**src/rtl/mem_bus_arbiter_pkg.sv**
```systemverilog
// mem_bus_arbiter_pkg
//   Shared memory-bus definitions: packet type encoding, payload type,
//   default bus widths and the arbiter state encoding.
//   Also provides is_known_type(), which tells the two forwarded packet
//   types apart from any other 2-bit code.
package mem_bus_arbiter_pkg;

    localparam int ADDR_W_DEF = 64;
    localparam int DATA_W_DEF = 64;
    localparam int SRC_W_DEF  = 3;

    typedef enum logic [1:0] {
        bus_read_data  = 2'd0,
        bus_write_data = 2'd1
    } bus_packet_type_t;

    typedef logic [DATA_W_DEF-1:0] bus_packet_payload_t;

    typedef enum logic [1:0] {
        arb_idle     = 2'd0,
        arb_issue    = 2'd1,
        arb_wait_rsp = 2'd2
    } arb_state_t;

    function automatic logic is_known_type(input logic [1:0] t);
        return (t == bus_read_data) || (t == bus_write_data);
    endfunction

endpackage

```
**src/rtl/mem_bus_arbiter_rr_arbiter.sv**
```systemverilog
// rr_arbiter
//   Purely combinational round-robin pick. The search starts at ptr and
//   wraps at NUM_REQ; the first set request bit wins.
//   Ports:
//     req    in   NUM_REQ  request vector
//     ptr    in   IDX_W    index with highest priority this cycle (< NUM_REQ)
//     grant  out  NUM_REQ  one-hot grant, zero when no request
//     idx    out  IDX_W    encoded index of the grant
//     valid  out  1        at least one request present
module rr_arbiter #(
    parameter int NUM_REQ = 4,
    parameter int IDX_W   = 3
) (
    input  logic [NUM_REQ-1:0] req,
    input  logic [IDX_W-1:0]   ptr,
    output logic [NUM_REQ-1:0] grant,
    output logic [IDX_W-1:0]   idx,
    output logic               valid
);

    // Outer loop walks priority order (offset from ptr), inner loop finds
    // the requester sitting at that offset.
    always_comb begin
        grant = '0;
        idx   = '0;
        valid = 1'b0;
        for (int off = 0; off < NUM_REQ; off++) begin
            for (int i = 0; i < NUM_REQ; i++) begin
                if (!valid && req[i] && (i == ((int'(ptr) + off) % NUM_REQ))) begin
                    valid    = 1'b1;
                    grant[i] = 1'b1;
                    idx      = IDX_W'(i);
                end
            end
        end
    end

endmodule

```
**src/rtl/mem_bus_arbiter.sv**
```systemverilog
// mem_bus_arbiter
//   Shares one DRAM bus slave between NUM_REQ bus masters. One packet at a
//   time is granted round-robin, forwarded with its source ID, and for reads
//   the bus is held until the matching response is routed back.
//   Optional build macro MEM_ARB_TIMEOUT_EN adds a read-response watchdog
//   (parameter TIMEOUT_CYC, output err_timeout).
//   Ports:
//     clk, reset_n                        clock, async active-low reset
//     req_valid/ready/type/addr/payload   per-requester request channel
//     mem_valid/ready/type/addr/payload   downstream request channel
//     mem_source                          granted requester index
//     rsp_in_valid/data/dest              DRAM read response
//     rsp_valid, rsp_data                 routed response (one-hot strobe)
//     err_unknown                         pulse on unrecognized packet type
//     busy                                not idle
//     err_timeout                         (macro only) watchdog pulse
//
//   state        | meaning
//   arb_idle     | waiting for a request; grants one per cycle
//   arb_issue    | latched packet offered downstream until mem_ready
//   arb_wait_rsp | read issued, waiting for the response for src_q
module mem_bus_arbiter
    import mem_bus_arbiter_pkg::*;
#(
    parameter int NUM_REQ     = 4,
    parameter int ADDR_W      = ADDR_W_DEF,
    parameter int DATA_W      = DATA_W_DEF,
    parameter int SRC_W       = SRC_W_DEF
`ifdef MEM_ARB_TIMEOUT_EN
    ,
    parameter int TIMEOUT_CYC = 1024
`endif
) (
    input  logic                      clk,
    input  logic                      reset_n,
    input  logic [NUM_REQ-1:0]        req_valid,
    output logic [NUM_REQ-1:0]        req_ready,
    input  logic [NUM_REQ*2-1:0]      req_type,
    input  logic [NUM_REQ*ADDR_W-1:0] req_addr,
    input  logic [NUM_REQ*DATA_W-1:0] req_payload,
    output logic                      mem_valid,
    input  logic                      mem_ready,
    output logic [1:0]                mem_type,
    output logic [ADDR_W-1:0]         mem_addr,
    output logic [DATA_W-1:0]         mem_payload,
    output logic [SRC_W-1:0]          mem_source,
    input  logic                      rsp_in_valid,
    input  logic [DATA_W-1:0]         rsp_in_data,
    input  logic [SRC_W-1:0]          rsp_in_dest,
    output logic [NUM_REQ-1:0]        rsp_valid,
    output logic [DATA_W-1:0]         rsp_data,
    output logic                      err_unknown,
    output logic                      busy
`ifdef MEM_ARB_TIMEOUT_EN
    ,
    output logic                      err_timeout
`endif
);

    arb_state_t          state_q, state_d;
    logic [SRC_W-1:0]    ptr_q;
    // Low during reset and for the first cycle after it, so req_ready
    // stays zero while reset_n is asserted even if requesters are valid.
    logic                armed_q;

    logic [NUM_REQ-1:0]  grant;
    logic [SRC_W-1:0]    win_idx;
    logic                any_req;
    logic [1:0]          win_type;
    logic [ADDR_W-1:0]   win_addr;
    logic [DATA_W-1:0]   win_payload;
    logic                win_known;

    logic [1:0]          type_q;
    logic [ADDR_W-1:0]   addr_q;
    logic [DATA_W-1:0]   payload_q;
    logic [SRC_W-1:0]    src_q;
    logic [NUM_REQ-1:0]  rsp_valid_q;
    logic [DATA_W-1:0]   rsp_data_q;
    logic                err_unknown_q;
    logic [NUM_REQ-1:0]  src_onehot;

    logic                accept;
    logic                rsp_hit;
    logic                tmo_hit;

    rr_arbiter #(
        .NUM_REQ (NUM_REQ),
        .IDX_W   (SRC_W)
    ) u_rr (
        .req   (req_valid),
        .ptr   (ptr_q),
        .grant (grant),
        .idx   (win_idx),
        .valid (any_req)
    );

    always_comb begin
        win_type    = '0;
        win_addr    = '0;
        win_payload = '0;
        src_onehot  = '0;
        for (int i = 0; i < NUM_REQ; i++) begin
            if (grant[i]) begin
                win_type    = req_type[i*2 +: 2];
                win_addr    = req_addr[i*ADDR_W +: ADDR_W];
                win_payload = req_payload[i*DATA_W +: DATA_W];
            end
            src_onehot[i] = (src_q == SRC_W'(i));
        end
    end

    assign win_known = is_known_type(win_type);

`ifdef MEM_ARB_TIMEOUT_EN
    localparam int TMO_W = $clog2(TIMEOUT_CYC + 1);
    logic [TMO_W-1:0] tmo_cnt_q;
    logic             err_timeout_q;
`endif

    always_ff @(posedge clk or negedge reset_n) begin
        if (!reset_n) begin
            state_q <= arb_idle;
        end else begin
            state_q <= state_d;
        end
    end

    always_comb begin
        state_d = state_q;
        accept  = 1'b0;
        rsp_hit = 1'b0;
        tmo_hit = 1'b0;
        case (state_q)
            arb_idle: begin
                if (armed_q && any_req) begin
                    accept = 1'b1;
                    // Unknown types are consumed here and never forwarded.
                    if (win_known) begin
                        state_d = arb_issue;
                    end
                end
            end
            arb_issue: begin
                if (mem_ready) begin
                    state_d = (type_q == bus_read_data) ? arb_wait_rsp : arb_idle;
                end
            end
            arb_wait_rsp: begin
                if (rsp_in_valid && (rsp_in_dest == src_q)) begin
                    rsp_hit = 1'b1;
                    state_d = arb_idle;
                end
`ifdef MEM_ARB_TIMEOUT_EN
                else if (tmo_cnt_q == TMO_W'(TIMEOUT_CYC - 1)) begin
                    tmo_hit = 1'b1;
                    state_d = arb_idle;
                end
`endif
            end
            default: state_d = arb_idle;
        endcase
    end

    always_ff @(posedge clk or negedge reset_n) begin
        if (!reset_n) begin
            ptr_q         <= '0;
            armed_q       <= 1'b0;
            type_q        <= '0;
            addr_q        <= '0;
            payload_q     <= '0;
            src_q         <= '0;
            rsp_valid_q   <= '0;
            rsp_data_q    <= '0;
            err_unknown_q <= 1'b0;
        end else begin
            armed_q       <= 1'b1;
            rsp_valid_q   <= '0;
            err_unknown_q <= accept && !win_known;
            if (accept) begin
                ptr_q <= (win_idx == SRC_W'(NUM_REQ - 1)) ? '0 : win_idx + 1'b1;
                if (win_known) begin
                    type_q    <= win_type;
                    addr_q    <= win_addr;
                    payload_q <= win_payload;
                    src_q     <= win_idx;
                end
            end
            if (rsp_hit) begin
                rsp_valid_q <= src_onehot;
                rsp_data_q  <= rsp_in_data;
            end else if (tmo_hit) begin
                rsp_valid_q <= src_onehot;
                rsp_data_q  <= '0;
            end
        end
    end

`ifdef MEM_ARB_TIMEOUT_EN
    always_ff @(posedge clk or negedge reset_n) begin
        if (!reset_n) begin
            tmo_cnt_q     <= '0;
            err_timeout_q <= 1'b0;
        end else begin
            err_timeout_q <= tmo_hit;
            if (state_q != arb_wait_rsp) begin
                tmo_cnt_q <= '0;
            end else begin
                tmo_cnt_q <= tmo_cnt_q + 1'b1;
            end
        end
    end

    assign err_timeout = err_timeout_q;
`endif

    assign req_ready   = accept ? grant : '0;
    assign mem_valid   = (state_q == arb_issue);
    assign mem_type    = type_q;
    assign mem_addr    = addr_q;
    assign mem_payload = payload_q;
    assign mem_source  = src_q;
    assign rsp_valid   = rsp_valid_q;
    assign rsp_data    = rsp_data_q;
    assign err_unknown = err_unknown_q;
    assign busy        = (state_q != arb_idle);

endmodule

```
**config.mk**
```make
export PLATFORM = ihp-sg13g2
export DESIGN_NAME = mem_bus_arbiter
export DESIGN_NICKNAME = d
export VERILOG_FILES = /design/src/rtl/mem_bus_arbiter_pkg.sv /design/src/rtl/mem_bus_arbiter_rr_arbiter.sv /design/src/rtl/mem_bus_arbiter.sv
export SDC_FILE = /design/constraint.sdc
export NUM_CORES = 1
export LEC_CHECK = 0
export BUFFER_PORTS_ARGS = -buffer_cell sg13g2_buf_2
export CAP_MARGIN = 20
export CORE_ASPECT_RATIO = 1.75
export CORE_UTILIZATION = 30
export CTS_CLUSTER_DIAMETER = 50
export DETAILED_ROUTE_END_ITERATION = 6
export PLACE_DENSITY = 0.54
export SYNTH_ARGS = -nofsm -noshare
export SYNTH_HDL_FRONTEND = slang
export SYNTH_SLANG_ARGS = --single-unit
```
**constraint.sdc**
```tcl
create_clock -name clk -period 2.27 [get_ports clk]
set_clock_uncertainty 0.2 [all_clocks]
set_input_delay 0.454 -clock clk [delete_from_list [all_inputs] [get_ports clk]]
set_output_delay 0.454 -clock clk [all_outputs]
set_load 0.02 [all_outputs]
```
==> results of run 1 <==
==> kinds of logic (layout without fill, tap and decap cells) <==
kind of cell    count (synthesis)  count (layout)  share of synthesized area, %
simple gates                  693             693                         32.56
flops                         206             206                         43.96
mux                           194             194                         15.33
buf+inv                       154            1146                         7.359
compound gates                 12              12                        0.6005
other cells                     2               2                       0.06323
xor+xnor                        2               2                        0.1265
==> cell usage in the layout, fill, tap and decap left out, types with 2 or more instances in the layout <==
| cell | netlist | final |
|---|---|---|
| a21o_1 | 3 | 3 |
| a21oi_1 | 3 | 3 |
| a221oi_1 | 3 | 3 |
| and2_1 | 5 | 5 |
| buf_1 | 83 | 210 |
| buf_16 | 11 | 48 |
| buf_2 | 42 | 852 |
| buf_4 | 8 | 7 |
| buf_8 | 2 | 15 |
| dfrbpq_1 | 206 | 206 |
| inv_1 | 8 | 10 |
| inv_2 | 0 | 2 |
| inv_4 | 0 | 2 |
| mux2_1 | 194 | 194 |
| nand2_1 | 136 | 136 |
| nand2b_1 | 5 | 5 |
| nand3b_1 | 259 | 259 |
| nand4_1 | 258 | 258 |
| nor2_1 | 6 | 6 |
| nor2b_1 | 7 | 7 |
| nor3_1 | 6 | 6 |
| nor4_1 | 2 | 2 |
| o21ai_1 | 2 | 2 |
| or2_1 | 3 | 3 |
| xor2_1 | 2 | 2 |
==> routing by layer <==
metal	part of all wire (%)	wire, um	vias up
Metal5	0.021	18	-
Metal4	3.4	2993	6
Metal3	50	43050	454
Metal2	47	40850	6686
Metal1	-	-	6870
==> through the flow <==
step	instance area [um2]	util, %	instances	total power [uW]	hold slack, ps
floorplan	22960	-	1263	12260	106.9
global placement	31020	40.94	2201	15290	80.61
detailed placement	31020	40.94	2201	15320	87.53
CTS	33240	43.87	2255	19750	95.06
global route	33240	43.87	2255	20510	106.7
finish	33240	43.87	2255	19650	99.51
==> path summary, 6_finish.rpt <==
check	end	cells past startpoint
setup reg to reg	mem_payload[19]	9
max in group asynchronous	rsp_data[25]	3
min in group asynchronous	mem_payload[14]	2
setup / recovery	req_ready[1]	6
hold / removal	mem_type[1]	1
hold reg to reg	mem_type[1]	1
==> report_power, final <==
part | internal [uW] | switching, uW
Combinational | 3840 | 3830
Clock | 3090 | 1290
Sequential | 7050 | 543
Total | 14000 | 5670
==> critical path, stage by stage <==
cell      delay (ps)
buf_2             90
or2_1            120
a221oi_1         240
buf_2            210
nor2b_1          130
buf_2            130
==> area by class of cell <==
class	count	area (um2)	share of cell area [%]
clock buffers	48	2177	6.550
clock inverters	6	47.17	0.1419
inverters	8	43.55	0.1310
multi-input cells	901	11160	33.57
flip-flops and latches	206	10090	30.36
tie cells	2	14.52	0.04366
repair buffers	1084	9709	29.21
==> sequential cells by signal (all words and copies together) (netlist names) <==
| signal | flops |
|---|---|
| mem_payload | 64 |
| rsp_valid | 4 |
| ptr_q | 2 |
| armed_q | 1 |
| rsp_data | 64 |
| mem_type | 2 |
| state_q | 2 |
| err_unknown | 1 |
| mem_source | 2 |
| mem_addr | 64 |
==> flow_metrics.env, run 1 <==
export IMPL_maxCapViolations=0
export IMPL_synth_cell_types=32
export IMPL_busiest_layer="Metal2"
export IMPL_track_usage_pct=11.11
export IMPL_clk_latency_ps=260
export IMPL_antenna_found_initial=0
export IMPL_fp_dieArea_mm2=0.09787
export IMPL_fp_coreArea_mm2=0.07577
export IMPL_dieHeight_um=400.9
export IMPL_antenna_cells=0
export IMPL_regToRegSetupSlack_ps=340
export IMPL_fmax_ghz=0.4909
export IMPL_use_metal4_pct=0.3961
export IMPL_pre_cts_ws_ps=26.05
export IMPL_syn_inst=1263
export IMPL_worst_ep_arrival_time_ps=1380
export IMPL_htree_levels=3
export IMPL_yosys_area_top_type_share_pct=43.96
export IMPL_nNetsFinal=2839
export IMPL_worst_pin_slew_ps=340.8
export IMPL_detail_route_first_pass_iterations=5
export IMPL_rsz0062_at_grt="no"
export IMPL_synth_avg_cell_area_um2=18.18
export IMPL_wl_per_cell_um=38.54
export IMPL_critPathKind="input port to primary output"
export IMPL_ys_seq_area_share_pct=43.96
export IMPL_grt_util_metal2_pct=25.43
export IMPL_fill_cells=4707
export IMPL_synth_largest_area_cell="dfrbpq_1"
export IMPL_drv_fanout=0
export IMPL_cts_hold_buf=0
export IMPL_cts_resized=0
export IMPL_clock_sinks=206
export IMPL_max_clock_path_buffers=3
export IMPL_worstPathRequired_ps=1620
export IMPL_syn_num_nets=1858
export IMPL_clk_pin_slew_worst_paths_ps=20
export IMPL_hpwl_um=75490
export IMPL_use_metal3_pct=19.11
export IMPL_finalCritPeriodShare_pct=89.74
export IMPL_portBuffers=801
export IMPL_setup_violations=0
export IMPL_num_tap_cells=0
export IMPL_final_max_slew_viol_count=0
export IMPL_cts_tree="done"
export IMPL_critPathCaptureType="primary output"
export IMPL_via_per_inst=6.216
export IMPL_ys_seq_elements=206
export IMPL_initial_core_util_pct=30.30
export IMPL_num_rows=96
export IMPL_place_gp_congestion=0.6483
export IMPL_layout_drive_gt1_share_pct=41.15
export IMPL_setup_tns_ps=0
export IMPL_first_global_vias=14887
export IMPL_power_density_mw_per_mm2=591.1
export IMPL_hold_viol_final=0
export IMPL_via_count=14016
export IMPL_routed_wirelength_um=86910
export IMPL_drt_iter0_drc=970
export IMPL_fp_dieW_um=244.1
export IMPL_crit_fanout=8
export IMPL_hp_start="mem_type[1]"
export IMPL_ant_nets=0
export IMPL_pin_count=803
export IMPL_p_leak_uw=2.876
export IMPL_globalRouteOverflowTotal=0
export IMPL_ys_top_cells_by_area="dfrbpq_1, mux2_1, nand3b_1"
export IMPL_drc=0
export IMPL_grt_pass1_wl_um=120200
export IMPL_peakVddDrop_mv=9.947
export IMPL_netlist_area_mm2=0.02296
export IMPL_fin_ws_ps=232.8
export IMPL_max_slew_margin_rel_pct=86.41
export IMPL_yosys_warnings=1
export IMPL_grt_max_degree=9
export IMPL_crit_path_start="req_valid[0]"
export IMPL_yosysMostFrequentCell="nand3b_1"
export IMPL_status="finished clean"
export IMPL_r2r_start="ptr_q[1]"
export IMPL_worst_setup_path_start_kind="input port"
export IMPL_fin_crit_ps=2037
export IMPL_synthFlopType="dfrbpq_1"
export IMPL_cts_setup_buffers=0
export IMPL_min_path_type="flip-flop to flip-flop"
export IMPL_syn_to_final_growth_pct=44.81
export IMPL_synth_common_cells="nand3b_1, nand4_1, dfrbpq_1"
export IMPL_cts_buffers=41
export IMPL_cts_root_buf="buf_16"
Note: power is estimated with default switching activity, not from simulation.
==> run 2: changes to the inputs <==
--- a/config.mk
+++ b/config.mk
@@ -11,6 +11,7 @@
 export CORE_UTILIZATION = 30
 export CTS_CLUSTER_DIAMETER = 50
 export DETAILED_ROUTE_END_ITERATION = 6
+export HOLD_SLACK_MARGIN = 0.12
 export PLACE_DENSITY = 0.54
 export SYNTH_ARGS = -nofsm -noshare
 export SYNTH_HDL_FRONTEND = slang
==> run 2 against run 1 <==
Net effect: setup slack worse by 6.3 ps; count of clock-buffer cells in the layout stayed put; global-route usage is 0.068 points higher; sequential cell count stayed put; via count is 0.86% higher; design area is 1.6% higher; critical endpoint unchanged; largest cell class unchanged; largest power group unchanged.
==> flow_metrics.env, run 2 (synthesized netlist as in run 1, its figures left out) <==
export IMPL_status="finished clean"
export IMPL_portBuffers=801
export IMPL_multi_input_area_mm2=0.01116
export IMPL_ant_nets=0
export IMPL_cts_root_buf="buf_16"
export IMPL_regArea_mm2=0.01009
export IMPL_hp_start="mem_addr[17]"
export IMPL_fp_coreArea_mm2=0.07577
export IMPL_r2r_start="ptr_q[0]"
export IMPL_drt_iter0_drc=1015
export IMPL_pin_count=803
export IMPL_antenna_cells=0
export IMPL_regToRegSetupSlack_ps=340
export IMPL_final_max_slew_viol_count=0
export IMPL_dieHeight_um=400.9
export IMPL_detail_route_first_pass_iterations=5
export IMPL_min_path_type="flip-flop to flip-flop"
export IMPL_layout_drive_gt1_share_pct=40.58
export IMPL_hold_viol_final=0
export IMPL_worst_pin_slew_ps=372.3
export IMPL_metal2_length_um=40900
export IMPL_cts_buffers=41
export IMPL_antenna_found_initial=0
export IMPL_wl_metal4_um=3295
export IMPL_layout_commonest_cell="buf_2"
export IMPL_fill_cells=4682
export IMPL_peakVddDrop_mv=9.971
export IMPL_reg2reg_to="mem_payload[20]"
export IMPL_setup_tns_ps=0
export IMPL_dp_cells=2201
export IMPL_dr_wl_metal3_um=43190
export IMPL_fmax_ghz=0.4894
export IMPL_initial_core_util_pct=30.30
export IMPL_power_density_mw_per_mm2=589.5
export IMPL_worst_setup_path_start_kind="input port"
export IMPL_setup_violations=0
export IMPL_finalCritPeriodShare_pct=90.02
export IMPL_cts_setup_buffers=0
export IMPL_nNetsFinal=2871
export IMPL_fp_dieArea_mm2=0.09787
export IMPL_fin_crit_ps=2044
export IMPL_layout_common_cells="buf_2, nand3b_1, nand4_1, buf_1, dfrbpq_1"
export IMPL_htree_levels=3
export IMPL_via_count=14136
export IMPL_maxCapViolations=0
export IMPL_critPathKind="input port to primary output"
export IMPL_fp_dieW_um=244.1
export IMPL_worst_ep_arrival_time_ps=1390
export IMPL_max_slew_margin_rel_pct=85.15
export IMPL_clock_sinks=206
export IMPL_critPathCaptureType="primary output"
export IMPL_globalRouteOverflowTotal=0
export IMPL_num_tap_cells=0
export IMPL_place_gp_congestion=0.6483
export IMPL_wl_per_cell_um=38.22
export IMPL_rsz0062_at_grt="no"
export IMPL_max_clock_path_buffers=3
export IMPL_whs_path_depth=1
export IMPL_clk_latency_ps=260
export IMPL_crit_fanout=8
export IMPL_cts_tree="done"
export IMPL_track_usage_pct=11.18
export IMPL_rr_worst_depth=8
export IMPL_drv_fanout=0
export IMPL_worstPathRequired_ps=1620
export IMPL_routed_wirelength_um=87410
export IMPL_clk_pin_slew_worst_paths_ps=20
export IMPL_grt_pass1_wl_um=121100
export IMPL_p_leak_uw=2.852
export IMPL_first_global_vias=15048
export IMPL_grt_max_degree=9
export IMPL_stdcell_count=2287
export IMPL_hold_path_endpoint="mem_addr[17]"
export IMPL_postLayoutCoreUtil_pct=44.56
export IMPL_num_rows=96
export IMPL_drc=0
export IMPL_syn_to_final_growth_pct=47.09
export IMPL_hpwl_um=75490
export IMPL_via_per_inst=6.181
[run 2: cell count changes in the layout (fill, tap and decap cells not counted)]
cell,delta
dlygate4sd3_1,+32
[run 2: final cells by class]
class	count	area share, %
flip-flops and latches	206	29.89
clock inverters	6	0.1397
inverters	8	0.1290
multi-input cells	901	33.05
repair buffers	1116	30.30
tie cells	2	0.04299
clock buffers	48	6.448
[run 2: metal layers]
layer	share of wire, %	up-vias	track usage [%]
Metal5	0.022	-	0
Metal4	3.8	8	0.3961
Metal3	49	462	19.21
Metal2	47	6731	25.61
Metal1	-	6935	-
[run 2: how the worst max path moves through the flow]
stage,start,endpoint,slack [ps],depth (start not counted)
after CTS,req_valid[2],req_ready[0],190,7
after global placement,req_valid[0],mem_payload[19],60,9
after global routing,req_valid[2],req_ready[0],100,7
after detailed placement,req_valid[2],mem_payload[25],30,10
after floorplan,req_valid[0],req_ready[3],300,8
final,req_valid[0],req_ready[1],230,6
[run 2: per-stage QoR]
stage	area [um2]	hold WS, ps	total power [uW]	setup slack (ps)
after floorplan	22960	106.9	12260	298.1
after global placement	31020	80.61	15290	56.02
after detailed placement	31020	87.53	15320	26.05
after CTS	33720	120.0	19990	191.5
after global routing	33770	121.2	20770	98.07
final	33770	114.7	19900	226.5
[run 2: worst max-delay path: stages]
cell and delay (ps):
buf_2 90, or2_1 120, a221oi_1 240, buf_2 220
nor2b_1 140, buf_2 130
[run 2: power by group]
group | internal [uW] | switching [uW]
clock network | 3090 | 1290
logic | 4060 | 3870
registers | 7050 | 536
[run 2: repair_timing]
action / CTS / global route
hold buffers: 29 / 3
hold endpoints to repair: 30 / 3
gates resized for setup: 0 / 0
setup endpoints to repair: 0 / 0
==> run 3: changes to the inputs <==
--- a/config.mk
+++ b/config.mk
@@ -5,6 +5,7 @@
 export SDC_FILE = /design/constraint.sdc
 export NUM_CORES = 1
 export LEC_CHECK = 0
+export ABC_AREA = 1
 export BUFFER_PORTS_ARGS = -buffer_cell sg13g2_buf_2
 export CAP_MARGIN = 20
 export CORE_ASPECT_RATIO = 1.75
==> run 3 against run 2 <==
Net effect: the run now ends with negative setup slack unresolved; maximum frequency fell by 16%; design area rose by 8.8%; first-iteration DRC count fell by 24%; largest cell class is now non-clock buffers.
==> flow_metrics.env, run 3 <==
export IMPL_clock_sinks=206
export IMPL_synth_largest_area_cell="dfrbpq_1"
export IMPL_num_rows=93
export IMPL_setup_tns_ps=-6503
export IMPL_synth_cell_types=27
export IMPL_use_metal4_pct=0.4209
export IMPL_globalRouteOverflowTotal=0
export IMPL_cts_root_buf="buf_16"
export IMPL_worst_ep_arrival_time_ps=1770
export IMPL_hold_viol_final=0
export IMPL_layout_drive_gt1_share_pct=45.38
export IMPL_drt_iter0_drc=774
export IMPL_synth_avg_cell_area_um2=15.48
export IMPL_portBuffers=801
export IMPL_p_total_uw=25020
export IMPL_fp_dieArea_mm2=0.09296
export IMPL_path_buf_inv=4
export IMPL_crit_chain="inv_4 > buf_1 > nand3_1 > nand4_1 > nor3_2 > nand4_1 > nor3_2 > nand3_1 > nand3_1 > buf_8 > nor2_2 > buf_8"
export IMPL_violations="negative setup slack"
export IMPL_fp_coreArea_mm2=0.07121
export IMPL_syn_inst=1399
export IMPL_dieHeight_um=390.4
export IMPL_slowest_stage="dfrbpq_2"
export IMPL_slowest_delay_ps=230
export IMPL_worst_pin_slew_ps=351.2
export IMPL_crit_family="simple AND/OR/NAND/NOR gates"
export IMPL_synth_common_cells="nand2_1, dfrbpq_1, nand3_1"
export IMPL_stdcell_count=2629
export IMPL_place_gp_congestion=0.6775
export IMPL_yosysMostFrequentCell="nand2_1"
export IMPL_syn_num_nets=1994
export IMPL_track_usage_pct=11.48
export IMPL_synthFlopType="dfrbpq_1"
export IMPL_crit_path_start="ptr_q[1]"
export IMPL_ys_seq_area_share_pct=46.61
export IMPL_clk_pin_slew_worst_paths_ps=20
export IMPL_first_global_vias=15071
export IMPL_p_leak_uw=2.475
export IMPL_ant_nets=0
export IMPL_finalCritPeriodShare_pct=106.9
export IMPL_clk_latency_ps=270
export IMPL_cts_tree="done"
export IMPL_ys_top_cells_by_area="dfrbpq_1, nand2_1, a22oi_1"
export IMPL_critPathKind="flip-flop to primary output"
export IMPL_grt_pass1_wl_um=119100
export IMPL_drv_fanout=0
export IMPL_yosys_warnings=1
export IMPL_max_clock_path_buffers=3
export IMPL_status="finished with violations"
export IMPL_initial_core_util_pct=30.41
export IMPL_peakVddDrop_mv=23.65
export IMPL_grt_max_degree=9
export IMPL_layout_common_cells="buf_2, nand2_1, dfrbpq_1, buf_1, nand3_1"
export IMPL_fin_area_mm2=0.03675
export IMPL_maxCapViolations=0
export IMPL_cts_buffers=42
export IMPL_via_per_inst=5.404
export IMPL_setup_violations=118
export IMPL_use_metal3_pct=19.74
export IMPL_htree_levels=3
export IMPL_power_density_mw_per_mm2=680.7
export IMPL_ys_seq_elements=206
export IMPL_pin_count=803
export IMPL_netlist_area_mm2=0.02165
export IMPL_min_path_type="flip-flop to flip-flop"
export IMPL_syn_to_final_growth_pct=69.72
export IMPL_r2r_start="ptr_q[1]"
export IMPL_hpwl_um=70610
export IMPL_via_count=14206
export IMPL_wl_per_cell_um=31.99
export IMPL_critPathCaptureType="primary output"
export IMPL_hp_start="mem_addr[0]"
export IMPL_yosys_area_top_type_share_pct=46.61
export IMPL_nNetsFinal=3206
export IMPL_detail_route_first_pass_iterations=5
export IMPL_fp_dieW_um=238.1
export IMPL_crit_fanout=6
export IMPL_antenna_found_initial=0
export IMPL_worst_setup_path_start_kind="flip-flop"
export IMPL_fin_crit_ps=2426
export IMPL_fmax_ghz=0.4122
export IMPL_routed_wirelength_um=84110
export IMPL_dp_cells=2388
export IMPL_antenna_cells=0
export IMPL_final_max_slew_viol_count=0
export IMPL_max_slew_margin_rel_pct=85.99
export IMPL_worstPathRequired_ps=1620
export IMPL_cpMostUsedCell="nand3_1"
export IMPL_fin_ws_ps=-156.3
export IMPL_rsz0062_at_grt="yes"
export IMPL_drc=0
export IMPL_placed_area_mm2=0.03081
export IMPL_busiest_layer="Metal2"
export IMPL_layout_commonest_cell="buf_2"
export IMPL_num_tap_cells=0
export IMPL_grt_util_metal2_pct=26.39
-- run 3: routing by layer --
| layer | vias up | share of wire [%] | wire length (um) |
|---|---|---|---|
| Metal3 | 337 | 49 | 41100 |
| Metal2 | 6583 | 48 | 40200 |
| Metal5 | - | 0.069 | 58 |
| Metal1 | 7280 | - | - |
| Metal4 | 6 | 3.3 | 2748 |
-- run 3: layout make-up --
cell class | count | area, um2
fillers | 4227 | 34460
repair buffers | 1271 | 14040
flip-flops and latches | 206 | 10100
multi-input cells | 1064 | 9801
clock buffers | 59 | 2633
inverters | 24 | 148.8
clock inverters | 3 | 18.14
tie cells | 2 | 14.52
-- run 3: worst reg2reg max path, stage by stage, from the launching register on --
cell      delay (ps)
dfrbpq_2         230
inv_4             40
nand3_1           60
nand2_2           70
nor2_2            80
nand3_1          110
nor3_2           130
nand3_1          140
nor3_2           150
nand3_1          120
nand2_2           70
buf_1             70
buf_2             70
buf_8             70
nand2_2           50
nand2_2           40
nor2_2            30
nand3_1           50
buf_4            110
buf_16            90
buf_16            80
buf_16            80
nand2_2           40
nand2_2           40
-- run 3: through the flow --
stage                     utilization [%]  hold WS (ps)  setup WS [ps]
final                               51.61         110.5         -156.3
after global routing                51.61         120.8         -352.7
after CTS                           50.57         120.3         -103.5
after detailed placement            43.27         80.68         -312.4
after global placement              43.24         79.44         -269.4
after floorplan                         -         124.7         -39.08
-- run 3: report_power, final --
group,switching (uW),internal [uW]
Combinational,6050,6240
Clock,1420,3710
Sequential,475,7130
-- run 3: kinds of logic after synthesis --
logic type      after synthesis  share of synthesized area (%)
simple gates                859                          31.98
flops                       206                          46.61
compound gates              141                          7.025
buf+inv                     127                          8.951
mux                          64                          5.364
other cells                   2                        0.06704
-- run 3: final timing paths --
path,endpoint,slack [ps],cells after the start
setup / recovery,req_ready[1],-160,12
hold / removal,mem_addr[0],110,2
setup reg to reg,mem_addr[1],-80,23
hold reg to reg,mem_addr[0],110,2
max in group asynchronous,rsp_data[2],1030,4
min in group asynchronous,mem_addr[61],280,1
-- run 3: repair_timing --
action | CTS | global route
resized for setup | 23 | 81
setup buffers | 40 | 14
pin swaps | 17 | 24
endpoints found under the setup margin | 136 | 138
hold buffers | 128 | 9
hold endpoints to repair | 128 | 9
